`src/rtl/bus_rr_arbiter.sv`:
```
// Round-robin arbiter for a shared grant/address bus. Each tenure is capped at
// MAX_HOLD cycles and followed by a GAP cycle before the next arbitration.

module bus_rr_lane #(
    parameter int IDX = 0,
    parameter int OW  = 2
) (
    input  logic [OW-1:0] ptr,
    input  logic          req,
    output logic          hi
);
    // Set when this requester sits at or above the rotating priority pointer
    assign hi = req && (OW'(IDX) >= ptr);
endmodule

module bus_rr_arbiter #(
    parameter int N        = 4,
    parameter int AW       = 8,
    parameter int MAX_HOLD = 8
) (
    input  logic                 clk,
    input  logic                 rst_n,
    input  logic [N-1:0]         req,
    input  logic [N*AW-1:0]      adr_in,
    output logic [N-1:0]         gnt,
    output logic                 bus_gnt,
    output logic [AW-1:0]        bus_adr,
    output logic [$clog2(N)-1:0] owner
);
    localparam int OW = $clog2(N);
    localparam logic [7:0] HLAST = 8'(MAX_HOLD - 1);

    typedef enum logic [1:0] {IDLE, GRANT, GAP} state_t;

    state_t               state, state_d;
    logic [OW-1:0]        ptr, ptr_d, owner_d, win;
    logic [7:0]           hold_cnt, hold_d;
    logic [N-1:0]         gnt_d, hi;
    logic [AW-1:0]        adr_d;
    logic [N-1:0][AW-1:0] adr_v;

    assign adr_v   = adr_in;
    assign bus_gnt = |gnt;

    for (genvar i = 0; i < N; i++) begin : g_lane
        bus_rr_lane #(.IDX(i), .OW(OW)) u_lane (
            .ptr (ptr),
            .req (req[i]),
            .hi  (hi[i])
        );
    end

    // Lowest requester at/above ptr wins; otherwise wrap to the lowest overall
    always_comb begin
        win = '0;
        for (int i = N - 1; i >= 0; i--)
            if (req[i]) win = OW'(i);
        for (int i = N - 1; i >= 0; i--)
            if (hi[i]) win = OW'(i);
    end

    always_comb begin
        state_d = state;
        gnt_d   = gnt;
        adr_d   = bus_adr;
        owner_d = owner;
        ptr_d   = ptr;
        hold_d  = hold_cnt;
        case (state)
            IDLE: begin
                if (|req) begin
                    state_d = GRANT;
                    owner_d = win;
                    gnt_d   = N'(1) << win;
                    adr_d   = adr_v[win];
                    hold_d  = '0;
                end
            end
            GRANT: begin
                if (!req[owner] || hold_cnt == HLAST) begin
                    state_d = GAP;
                    gnt_d   = '0;
                    adr_d   = '0;
                    ptr_d   = (owner == OW'(N - 1)) ? '0 : owner + OW'(1);
                end else if (hold_cnt < HLAST) begin
                    hold_d = hold_cnt + 8'd1;
                end
            end
            GAP:     state_d = IDLE;
            default: state_d = IDLE;
        endcase
    end

    always_ff @(posedge clk or negedge rst_n) begin
        if (!rst_n) begin
            state    <= IDLE;
            gnt      <= '0;
            bus_adr  <= '0;
            owner    <= '0;
            ptr      <= '0;
            hold_cnt <= '0;
        end else begin
            state    <= state_d;
            gnt      <= gnt_d;
            bus_adr  <= adr_d;
            owner    <= owner_d;
            ptr      <= ptr_d;
            hold_cnt <= hold_d;
        end
    end
endmodule

```
`config.mk`:
```
export PLATFORM = ihp-sg13g2
export DESIGN_NAME = bus_rr_arbiter
export DESIGN_NICKNAME = d
export VERILOG_FILES = /design/src/rtl/bus_rr_arbiter.sv
export SDC_FILE = /design/constraint.sdc
export NUM_CORES = 1
export LEC_CHECK = 0
export ABC_AREA = 1
export BUFFER_PORTS_ARGS = -buffer_cell sg13g2_buf_2
export CORE_MARGIN = 24
export CORE_UTILIZATION = 47
export CTS_CLUSTER_DIAMETER = 60
export CTS_CLUSTER_SIZE = 8
export DETAILED_ROUTE_END_ITERATION = 6
export GPL_ROUTABILITY_DRIVEN = 0
export PLACE_DENSITY = 0.77
export SETUP_SLACK_MARGIN = 0.5
export SYNTH_ARGS = -nofsm -noshare
export SYNTH_HDL_FRONTEND = slang
export SYNTH_SLANG_ARGS = --single-unit
```
`constraint.sdc`:
```
create_clock -name clk -period 0.9 [get_ports clk]
set_input_delay 0.18 -clock clk [delete_from_list [all_inputs] [get_ports clk]]
set_output_delay 0.18 -clock clk [all_outputs]
set_load 0.05 [all_outputs]
```
==> Word level (Yosys, flattened, before mapping) <==
Index checks and enable logic that the tools add are counted.
Widths: inputs -> output; s select.
{ "word_totals": {"register_bits": 26, "in_bits": 38, "output_inout_bits": 15, "wordCells": 61} }
{ "classes": {"addsub": 2, "order_cmp": 6, "eq_ne": 7, "n_shift": 1, "n_mux": 25, "n_reduce_logical": 14} }
{ "op_table": {"columns": ["cell", "n"], "rows": [
  ["$mux 8", 6],
  ["$pmux 8 s2", 2],
  ["$mux 2", 10],
  ["$bmux 8 s2", 1],
  ["$add 8x1->8 const B", 1],
  ["$eq 8x3->1 const B", 1],
  ["$lt 8x3->1 const B", 1],
  ["$mux 4", 2],
  ["$ne 2x2->1 const B", 4],
  ["$pmux 4 s2", 1],
  ["$reduce_or 4->1", 2],
  ["$lt 2x3->1 const B", 2],
  ["$reduce_and 2->1", 3],
  ["$ge 1x2->1 const A", 2],
  ["$pmux 2 s2", 1],
  ["$reduce_and 4->1", 1],
  ["$shl 1x2->4 const A", 1],
  ["$logic_and 1x1->1", 3],
  ["$reduce_and 3->1", 1],
  ["$add 2x1->2 const B", 1],
  ["$bmux 1 s2", 1],
  ["$eq 2x1->1 const B", 1],
  ["$eq 2x2->1 const B", 1],
  ["$ge 2x2->1 const A", 1],
  ["5 further kinds", 5]
]} }

==> Longest topological paths before layout <==
Gate-level depths: netlist of run 1.
{ "depth": {"word_depth": 11, "ltp_mapped": 12, "mapped_depth_nobuf": 12} }

==> Cells and area by module <==
From an unflattened synthesis of run 1, not the netlist that was laid out.
{ "hier_totals": {"cells_unflattened": 206, "hier_area_um2": 2834.1} }
{ "by_module_without_submodules": {"columns": ["module", "instances", "cells_per_inst", "area_each_um2", "seq_area_each_um2"], "rows": [
  ["bus_rr_arbiter", 1, 199, 2763.3, 1273.7],
  ["bus_rr_lane (g_lane[0].u_lane)", 1, 2, 23.6, 0.0],
  ["bus_rr_lane (g_lane[2].u_lane)", 1, 2, 21.8, 0.0],
  ["bus_rr_lane (g_lane[1].u_lane)", 1, 2, 18.1, 0.0],
  ["bus_rr_lane (g_lane[3].u_lane)", 1, 1, 7.3, 0.0]
]} }

==> Least setup slack after synthesis of run 1 <==
No wires, ideal clock.
{ "synth_timing": {"kind": "register -> register", "startpoint": "register owner[0]", "endpoint": "register bus_adr[2]", "setup_ns": 0.119, "arrival_time_ns": 0.998, "required_time_ns": 0.781, "setup_slack_ns": -0.218, "stages_incl_launch_ff": 9, "path_buffers": 1, "period_less_slack_ns": 1.118, "cell_sequence": "dfrbpq_1 -> nand2_1 -> o21ai_1 -> mux2_1 -> nand2_1 -> nand2_2 -> buf_2 -> nand3_1 -> nand2_1"} }
{ "synth_via": {"elab_chain_cells": 6} }
{ "synth_lines": {"columns": ["element", "line", "rtl"], "rows": [
  ["from (decl)", "28", "output logic [$clog2(N)-1:0] owner"],
  ["from (signal assigned)", "106", "owner <= owner_d;"],
  ["$bmux 1 s2", "80", "if (!req[owner] || hold_cnt == HLAST) begin"],
  ["$mux 1 (not written as such)", "80", null],
  ["$logic_not 1->1", "80", null],
  ["$logic_or 1x1->1", "80", null],
  ["$ne 2x2->1 (no source line)", null, null],
  ["$reduce_and 3->1 (no source line)", null, null],
  ["to (signal assigned)", "105", "bus_adr <= adr_d;"],
  ["to (decl)", "27", "output logic [AW-1:0] bus_adr,"]
]} }
Every way passes these cells. The select of a mux whose other input is x is not followed.
A chain may end at the register's enable or synchronous reset.

==> Worst setup path in the final report of run 1 <==
{ "layout_timing": {"startpoint": "register ptr[1]", "endpoint": "register bus_adr[2]"} }
{ "layout_via": {"elab_chain_cells": 9, "elab_cells_between_ends": 13, "classes_between": "3 x order compare; 7 x mux; 3 x reduce/logical"} }
{ "layout_lines": {"columns": ["element", "line", "rtl"], "rows": [
  ["from (decl)", "36", "logic [OW-1:0] ptr, ptr_d, owner_d, win;"],
  ["from (signal assigned)", "107", "ptr <= ptr_d;"],
  ["$ge 2x2->1", "13", "assign hi = req && (OW'(IDX) >= ptr);"],
  ["$logic_and 1x1->1", "13", null],
  ["$mux 2 (2 in a row)", "59", "if (hi[i]) win = OW'(i);"],
  ["$mux 2 *", "59", null],
  ["$bmux 8 s2 *", "75", "adr_d = adr_v[win];"],
  ["$mux 8 (not written as such) *", "75", null],
  ["$mux 8 *", "71", "if (|req) begin"],
  ["$pmux 8 s2 *", "69", "case (state)"]
]} }
Every way passes the cells marked *; elsewhere a longest branch is shown, timed or not. The select of a mux whose other input is x is not followed.

==> flow_summary_export.csv, run 1 <==
group,metric,value,unit
status,status,"complete, but fails checks",
status,violations,"negative setup slack",
worst_setup_path,cp.depth,11,
floorplan,initial_core_util,51.0,%
min_path,hold_path_class,"input port to asynchronous set/reset pin",
cells_and_area,drive_above_1_share,39.4,%
worst_setup_path,end_kind,"register",
worst_setup_path,r2r-start,"ptr[1]",
global_routing,antenna_found_initial,0,
job,maxCapViolCount,0,
power,seq_power_share,37.7,%
worst_setup_path,reg2reg_to,"bus_adr[2]",
power,pwr-share-comb,54.8,%
timing,finalCritPeriodShare,127,%
drt,drt-wirelength-per-cell,21.8,µm
power,cell_internal_pwr,4010,µW
logic_synthesis,ys_ff_latch,26,
cells_and_area,area_delta_synth_final,55.3,%
timing,finalHoldViolCount,0,
cells_and_area,final_util,79.2,%
worst_setup_path,startpoint,"ptr[1]",
global_routing,grt_usage,6.24,%
timing,whs,216,ps
worst_setup_path,cp_max_fo,4,
drt,vias,1754,
worst_setup_path,cp_common_cell,"nand2_1",
worst_setup_path,crit_type,"register to register",
timing,tightest_slew,149,ps
logic_synthesis,postSynthAreaPerCell,13.4,µm²
floorplan,num_io_pins,53,
power,power.leakage,0.108,µW
cells_and_area,final_common_cell,"buf_1",
floorplan,die_h,126,µm
global_routing,grt_max_degree,9,
clock_network,htreeDepth,2,
logic_synthesis,syn_nets,251,
drt,drc,0,
global_routing,grt.overflow.total,0,
worst_setup_path,start_kind,"register",
power,power.density,1420,nW/µm²
logic_synthesis,yosysTopAreaCell,"dfrbpq_1",
drt,first_pass_iters,4,
logic_synthesis,ys_seq_area_share,44.7,%
worst_setup_path,critical_path.endpoint,"bus_adr[2]",
clock_network,cts_buffers,5,
worst_setup_path,required,980,ps
clock_network,clock_latency,200,ps
place,io_buffers,52,
floorplan,rows,19,
floorplan,die-area,15800,µm²
timing,finalSetupViolations,25,
floorplan,die_w,126,µm
drt,wirelength,7490,µm
drt,antenna_left,0,
worst_setup_path,cp.arrival,1220,ps
timing,drv_fanout,0,
logic_synthesis,synth_cell_types,23,
timing,fin_ws,-241,ps
timing,clock_skew,6.51,ps
cells_and_area,layout.nets,380,
power,p_sw_share,36.2,%
global_routing,grt_pass1_vias,1692,
global_routing,grt_pass1_wl,11000,µm
worst_setup_path,cp.buffers_inverters,3,
timing,rsz0062_at_grt,"yes",
timing,final_max_slew_viol_count,0,
drt,via_per_inst,5.11,
cells_and_area,insertedDiodeCount,0,
worst_setup_path,rr_worst_depth,11,
place,place_hpwl,5410,µm
drt,initialDrtViolationCount,94,
worst_setup_path,slowest_stage,"dfrbpq_2",
drt,wl_metal4,172,µm
power,switching_power,2280,µW
timing,max_clock_freq,876,MHz
clock_network,tritoncts,"done",
drt,wl_metal2,4260,µm
worst_setup_path,worstPathCellList,"nand2_2 -> nor3_2 -> nor2_2 -> buf_2 -> buf_1 -> buf_1 -> nor3_1 -> nor2b_1 -> nand2_1 -> nand2_1 -> nand2_1",
floorplan,n_tap_cell,0,
logic_synthesis,synth-warning-count,1,
clock_network,cts.clk_slew.worst_paths,50,ps
logic_synthesis,syn_area,2850,µm²
clock_network,clock-sinks,26,
logic_synthesis,synth_area_leaders,"dfrbpq_1 (45%), nand2_1 (11%), nand3_1 (8.9%)",
power,irDropWorstVdd,11200,µV
floorplan,core_area,5580,µm²
timing,relSlewSlack,94.0,%
clock_network,clockBufferDepth,2,
clock_network,cts_root_buf,"buf_4",
timing,fin_crit,1140,ps
logic_synthesis,synth_top_area_share,44.7,%
cells_and_area,final_cell_mix,"buf_1 (57), buf_2 (47), nand2_1 (28), nand3_1 (28), nor2b_1 (26)",
worst_setup_path,cpLargestDelayFamily,"simple AND/OR/NAND/NOR gates",
power,clockPowerShare,7.5,%
worst_setup_path,rrSetupSlack,-240,ps
drt,wl_metal3,3060,µm
worst_setup_path,critical_path.max_stage_delay,220,ps
logic_synthesis,synthesis.instances,213,
==> state kept, by name, summed over array words and instances, names as in the netlist <==
register and flops:
bus_adr 8, hold_cnt 8, gnt 4, owner 2
ptr 2, state 2
==> kinds of logic (layout without fill, tap and decap cells) <==
| group | after synthesis | after routing | synth area share [%] |
|---|---|---|---|
| flops | 26 | 26 | 44.7 |
| buf+inv | 35 | 165 | 8.60 |
| simple gates | 132 | 132 | 39.6 |
| mux | 1 | 1 | 0.637 |
| xor+xnor | 1 | 1 | 0.510 |
| compound gates | 18 | 18 | 5.92 |
==> layer usage <==
| metal | share of wire (%) | track usage (%) | up-vias |
|---|---|---|---|
| Metal5 | 0 | 0 | - |
| Metal2 | 57 | 16.6 | 769 |
| Metal1 | - | - | 957 |
| Metal4 | 2.3 | 0 | 0 |
| Metal3 | 41 | 9.20 | 28 |
==> Yosys cell counts, drive strengths merged <==
cell,n
nor2b,26
or2,1
buf,7
nor2,13
a21oi,4
nand2b,3
inv,28
mux2,1
nand3,28
xnor2,1
nand4,3
nand3b,2
o21ai,14
and2,1
nand2,46
dfrbpq,26
nor3,9
==> final cells by class <==
type	count	area [µm²]
multi-input combinational	152	1420
inverter	28	194
timing repair buffer	129	1420
clock inverter	2	10.9
fill	267	1160
clock buffer	6	79.8
sequential	26	1300
==> what timing repair did <==
action,4_1_cts,5_1_grt
hold buffers,0,0
resized for setup,52,24
setup endpoints to repair,54,56
setup buffers,14,15
pin swaps,10,7
==> power groups by stage <==
stage / Sequential, µW / Combinational [µW] / Clock, µW
2_1_floorplan: 2720 / 1300 / 0
3_3_place_gp: 2330 / 2400 / 0
3_5_place_dp: 2340 / 2460 / 0
4_1_cts: 2380 / 3020 / 474
5_1_grt: 2400 / 3740 / 518
6_report: 2380 / 3450 / 473
==> worst min-delay path by stage <==
| stage | to | depth (start not counted) | slack (ps) |
|---|---|---|---|
| 2_1_floorplan | hold_cnt[4] | 2 | 250 |
| 3_3_place_gp | hold_cnt[3] | 1 | 280 |
| 3_5_place_dp | bus_adr[5] | 2 | 290 |
| 4_1_cts | owner[0] | 1 | 200 |
| 5_1_grt | owner[0] | 1 | 200 |
| 6_report | owner[0] | 1 | 220 |
==> metrics by stage <==
step	power, µW	instance area [µm²]	std cells	TNS, ps	worst slack (ps)
global placement	4740	3690	306	-4310	-244
finish	6300	4420	343	-4040	-241
detailed placement	4800	3690	306	-4860	-273
floorplan	4020	2930	213	-1250	-96.8
global route	6660	4420	343	-6190	-332
CTS	5870	4190	328	-2720	-159
No activity file was read; power rests on OpenSTA's default activity.
==> run 2, diff against run 1 <==
--- a/config.mk
+++ b/config.mk
@@ -13,6 +13,7 @@
 export CTS_CLUSTER_SIZE = 8
 export DETAILED_ROUTE_END_ITERATION = 6
 export GPL_ROUTABILITY_DRIVEN = 0
+export MAX_ROUTING_LAYER = Metal4
 export PLACE_DENSITY = 0.77
 export SETUP_SLACK_MARGIN = 0.5
 export SYNTH_ARGS = -nofsm -noshare
==> flow_summary_export.csv, run 2 (synthesis results as in run 1) <==
group,metric,value,unit
status,status,"complete, but fails checks",
status,violations,"negative setup slack",
floorplan,n_tap_cell,0,
global_routing,grt.overflow.total,0,
timing,finalSetupViolations,25,
floorplan,die_h,126,µm
clock_network,cts.clk_slew.worst_paths,50,ps
floorplan,initial_core_util,51.0,%
drt,drc,0,
clock_network,clock-sinks,26,
cells_and_area,multiInputGateArea,1420,µm²
global_routing,grt_pass1_vias,1713,
global_routing,grt_pass1_wl,11000,µm
global_routing,grt_max_degree,9,
worst_setup_path,reg2reg_to,"bus_adr[2]",
min_path,hold_path_class,"input port to asynchronous set/reset pin",
power,power.density,1430,nW/µm²
cells_and_area,regArea,1300,µm²
drt,wl_metal4,120,µm
power,power.leakage,0.108,µW
drt,vias,1770,
worst_setup_path,r2r-start,"ptr[1]",
timing,finalCritPeriodShare,127,%
worst_setup_path,cp.arrival,1220,ps
clock_network,clockBufferDepth,2,
drt,first_pass_iters,4,
cells_and_area,final_cell_mix,"buf_1 (58), buf_2 (47), nand3_1 (28), nand2_1 (27), nor2b_1 (26)",
timing,finalHoldViolCount,0,
global_routing,grt_usage,8.63,%
worst_setup_path,worstPathCellList,"nand2_2 -> nor3_2 -> nor2_2 -> buf_2 -> buf_1 -> buf_1 -> nor3_1 -> nor2b_1 -> nand2_1 -> nand2_1 -> nand2_1",
worst_setup_path,startpoint,"ptr[1]",
drt,wl_metal3,3050,µm
worst_setup_path,cp_max_fo,4,
timing,rsz0062_at_grt,"yes",
worst_setup_path,rr_worst_depth,11,
cells_and_area,fillers,266,
floorplan,rows,19,
cells_and_area,final_common_cell,"buf_1",
worst_setup_path,cpLargestDelayFamily,"simple AND/OR/NAND/NOR gates",
floorplan,die_w,126,µm
timing,fin_ws,-241,ps
timing,tns,-4070,ps
worst_setup_path,critical_path.endpoint,"bus_adr[2]",
clock_network,htreeDepth,2,
clock_network,clock_latency,200,ps
clock_network,cts_root_buf,"buf_4",
timing,drv_fanout,0,
power,irDropWorstVdd,11100,µV
worst_setup_path,end_kind,"register",
worst_setup_path,required,980,ps
global_routing,antenna_found_initial,0,
timing,max_clock_freq,877,MHz
worst_setup_path,start_kind,"register",
floorplan,num_io_pins,53,
timing,tightest_slew,155,ps
timing,fin_crit,1140,ps
clock_network,tritoncts,"done",
worst_setup_path,critical_path.max_stage_delay,220,ps
cells_and_area,reg.largest.list,"bus_adr: 8 flops, hold_cnt: 8 flops, gnt: 4 flops",
cells_and_area,insertedDiodeCount,0,
drt,drt-wirelength-per-cell,21.8,µm
cells_and_area,drive_above_1_share,39.5,%
place,place_hpwl,5410,µm
timing,relSlewSlack,93.8,%
worst_setup_path,cp.depth,11,
power,p_total,6320,µW
worst_setup_path,cp.buffers_inverters,3,
job,maxCapViolCount,0,
cells_and_area,layout.nets,381,
floorplan,die-area,15800,µm²
drt,wl_metal2,4340,µm
worst_setup_path,cp_common_cell,"nand2_1",
floorplan,core_area,5580,µm²
clock_network,cts_buffers,5,
worst_setup_path,rrSetupSlack,-240,ps
place,io_buffers,52,
clock_network,cts_hold_buf,0,
timing,clock_skew,7.33,ps
cells_and_area,area_delta_synth_final,55.7,%
worst_setup_path,slowest_stage,"dfrbpq_2",
worst_setup_path,crit_type,"register to register",
drt,wirelength,7520,µm
drt,antenna_left,0,
drt,initialDrtViolationCount,88,
drt,via_per_inst,5.15,
place,place_ws,-273,ps
timing,final_max_slew_viol_count,0,
## run 2: worst min path at each step
stage	start	to	slack, ps
2_1_floorplan	hold_cnt[4]	hold_cnt[4]	250
3_3_place_gp	hold_cnt[3]	hold_cnt[3]	280
3_5_place_dp	bus_adr[5]	bus_adr[5]	290
4_1_cts	rst_n	owner[0]	200
5_1_grt	rst_n	owner[0]	200
6_report	rst_n	owner[0]	210
## run 2: cell type report
type	instances	share of cell area (%)
multi-input cells	152	32.0
repair buffers	130	32.2
flip-flops and latches	26	29.3
clock buffers	6	1.80
inverters	28	4.38
clock inverters	2	0.245
## run 2: worst register-to-register path: stages, from the launching register on
cell      delay (ps)
dfrbpq_2         220
nand2_2           80
nor3_2           110
nor2_2            70
buf_2            100
buf_1             80
buf_1             70
nor3_1           120
nor2b_1           60
nand2_1           40
nand2_1           50
nand2_1           30
## run 2: through the flow
step                      cells  hold slack, ps  cell area [µm²]  util, %
after detailed placement    306             289             3690     66.0
after global placement      306             279             3690     66.0
after floorplan             213             254             2930        -
after CTS                   328             200             4190     75.0
final                       344             210             4430     79.4
after global routing        344             204             4430     79.4
## run 2: report_power, final
| part | switching [µW] | total (µW) | internal (µW) |
|---|---|---|---|
| logic | 1830 | 3470 | 1640 |
| registers | 219 | 2380 | 2160 |
| clock network | 253 | 478 | 225 |
## run 2: what timing repair did
item,in CTS,in global routing
setup buffers,14,16
setup endpoints to repair,54,56
gates resized for setup,52,25
pin swaps,10,8
## run 2: per-layer routing
metal	part of all wire [%]	GRT usage (%)	vias to the layer above
Metal5	0	-	-
Metal1	-	-	960
Metal3	41	9.11	35
Metal4	1.6	0	0
Metal2	58	16.6	775
==> run 3, diff against run 2 <==
--- a/config.mk
+++ b/config.mk
@@ -7,6 +7,7 @@
 export LEC_CHECK = 0
 export ABC_AREA = 1
 export BUFFER_PORTS_ARGS = -buffer_cell sg13g2_buf_2
+export CORE_ASPECT_RATIO = 1.4
 export CORE_MARGIN = 24
 export CORE_UTILIZATION = 47
 export CTS_CLUSTER_DIAMETER = 60
==> flow_summary_export.csv, run 3 (synthesis results as in run 1) <==
group,metric,value,unit
clock_network,tritoncts,"done",
clock_network,cts_root_buf,"buf_4",
place,place_hpwl,5350,µm
timing,finalSetupViolations,27,
clock_network,cts_buffers,5,
clock_network,htreeDepth,2,
timing,rsz0062_at_grt,"yes",
cells_and_area,instances_no_fill,336,
timing,fin_ws,-189,ps
drt,via_per_inst,5.33,
cells_and_area,reg.largest.list,"bus_adr: 8 flops, hold_cnt: 8 flops, gnt: 4 flops",
floorplan,rows,23,
power,p_total,6530,µW
cells_and_area,layout.nets,373,
global_routing,grt_usage,9.31,%
cells_and_area,fillers,238,
drt,drc,0,
floorplan,die-area,15900,µm²
global_routing,grt_pass1_vias,1767,
floorplan,core_area,5720,µm²
power,irDropWorstVdd,12300,µV
worst_setup_path,worstPathCellList,"inv_2 -> nand4_1 -> buf_1 -> o21ai_1 -> and2_1 -> nand2_2 -> o21ai_1",
worst_setup_path,end_kind,"register",
worst_setup_path,start_kind,"register",
worst_setup_path,cp_max_fo,7,
worst_setup_path,crit_type,"register to register",
clock_network,clockBufferDepth,2,
floorplan,n_tap_cell,0,
drt,vias,1792,
drt,initialDrtViolationCount,105,
timing,tightest_slew,144,ps
worst_setup_path,cp.arrival,1150,ps
drt,antenna_left,0,
cells_and_area,final_cell_mix,"buf_1 (46), buf_2 (45), nand2_1 (32), nand3_1 (28), nor2b_1 (25)",
timing,max_clock_freq,918,MHz
status,violations,"negative setup slack",
job,maxCapViolCount,0,
clock_network,clock-sinks,26,
power,power.density,1450,nW/µm²
timing,clock_skew,4.86,ps
worst_setup_path,cp.buffers_inverters,2,
clock_network,cts.clk_slew.worst_paths,50,ps
global_routing,grt_max_degree,9,
floorplan,num_io_pins,53,
cells_and_area,drive_above_1_share,39.9,%
drt,first_pass_iters,4,
worst_setup_path,critical_path.max_stage_delay,180,ps
clock_network,cts_hold_buf,0,
timing,relSlewSlack,94.2,%
power,power.leakage,0.122,µW
worst_setup_path,required,970,ps
global_routing,antenna_found_initial,0,
floorplan,die_w,114,µm
floorplan,initial_core_util,49.8,%
global_routing,grt.overflow.total,0,
status,status,"complete, but fails checks",
cells_and_area,final_common_cell,"buf_1",
worst_setup_path,cp_common_cell,"o21ai_1",
timing,final_max_slew_viol_count,0,
worst_setup_path,cpLargestDelayFamily,"simple AND/OR/NAND/NOR gates",
timing,fin_crit,1090,ps
cells_and_area,area_delta_synth_final,58.5,%
timing,finalCritPeriodShare,121,%
place,io_buffers,52,
place,place_inst,303,
min_path,hold_path_class,"input port to asynchronous set/reset pin",
timing,drv_fanout,0,
cells_and_area,final_util,79.0,%
cells_and_area,insertedDiodeCount,0,
worst_setup_path,slowest_stage,"dfrbpq_1",
clock_network,clock_latency,200,ps
floorplan,die_h,140,µm
drt,wirelength,7520,µm
drt,drt-wirelength-per-cell,22.4,µm
timing,finalHoldViolCount,0,
global_routing,grt_pass1_wl,11600,µm
[run 3: area by class of cell]
| type | count | area, µm² | area share (%) |
|---|---|---|---|
| clock buffer | 6 | 79.8 | 1.77 |
| clock inverter | 2 | 10.9 | 0.241 |
| inverter | 28 | 196 | 4.34 |
| multi-input combinational | 152 | 1400 | 30.9 |
| sequential | 26 | 1300 | 28.8 |
| timing repair buffer | 122 | 1530 | 33.9 |
[run 3: metrics by stage]
stage,setup WS [ps],TNS [ps],hold slack [ps],area (µm²)
2_1_floorplan,-96.8,-1250,254,2930
6_report,-189,-3600,189,4520
3_3_place_gp,-225,-4240,286,3720
3_5_place_dp,-260,-4720,290,3720
4_1_cts,-164,-2650,183,4360
5_1_grt,-263,-5680,175,4520
[run 3: final timing paths]
path                              from     endpoint  slack, ps  cells after the start
setup / recovery           hold_cnt[6]  hold_cnt[1]       -190                      7
hold / removal                   rst_n     owner[0]        190                      1
setup reg to reg           hold_cnt[6]  hold_cnt[1]       -190                      7
hold reg to reg            hold_cnt[3]  hold_cnt[3]        300                      1
max in group asynchronous        rst_n  hold_cnt[2]        510                      3
min in group clk           hold_cnt[3]  hold_cnt[3]        300                      1
[run 3: power breakdown]
part	switching (µW)	internal, µW
combinational	1860	1840
sequential	199	2160
clock	253	225
total	2310	4220
[run 3: repair_timing]
| item | in CTS | in global routing |
|---|---|---|
| setup buffers | 19 | 6 |
| setup endpoints to repair | 57 | 41 |
| gates resized for setup | 61 | 16 |
| pin swaps | 10 | 5 |
[run 3: per-layer routing]
metal   up-vias  global-route usage [%]  wire length (µm)
Metal1      944                       -                 -
Metal2      785                    19.4              4400
Metal3       63                    8.58              2700
Metal4        0                   0.147               415
Metal5        -                       -                 0
[run 3: worst reg2reg max path: stages (launching register included)]
cell and delay (ps):
dfrbpq_1 180, inv_2 30, nand4_1 150, buf_1 110, o21ai_1 110, and2_1 130, nand2_2 120, o21ai_1 110
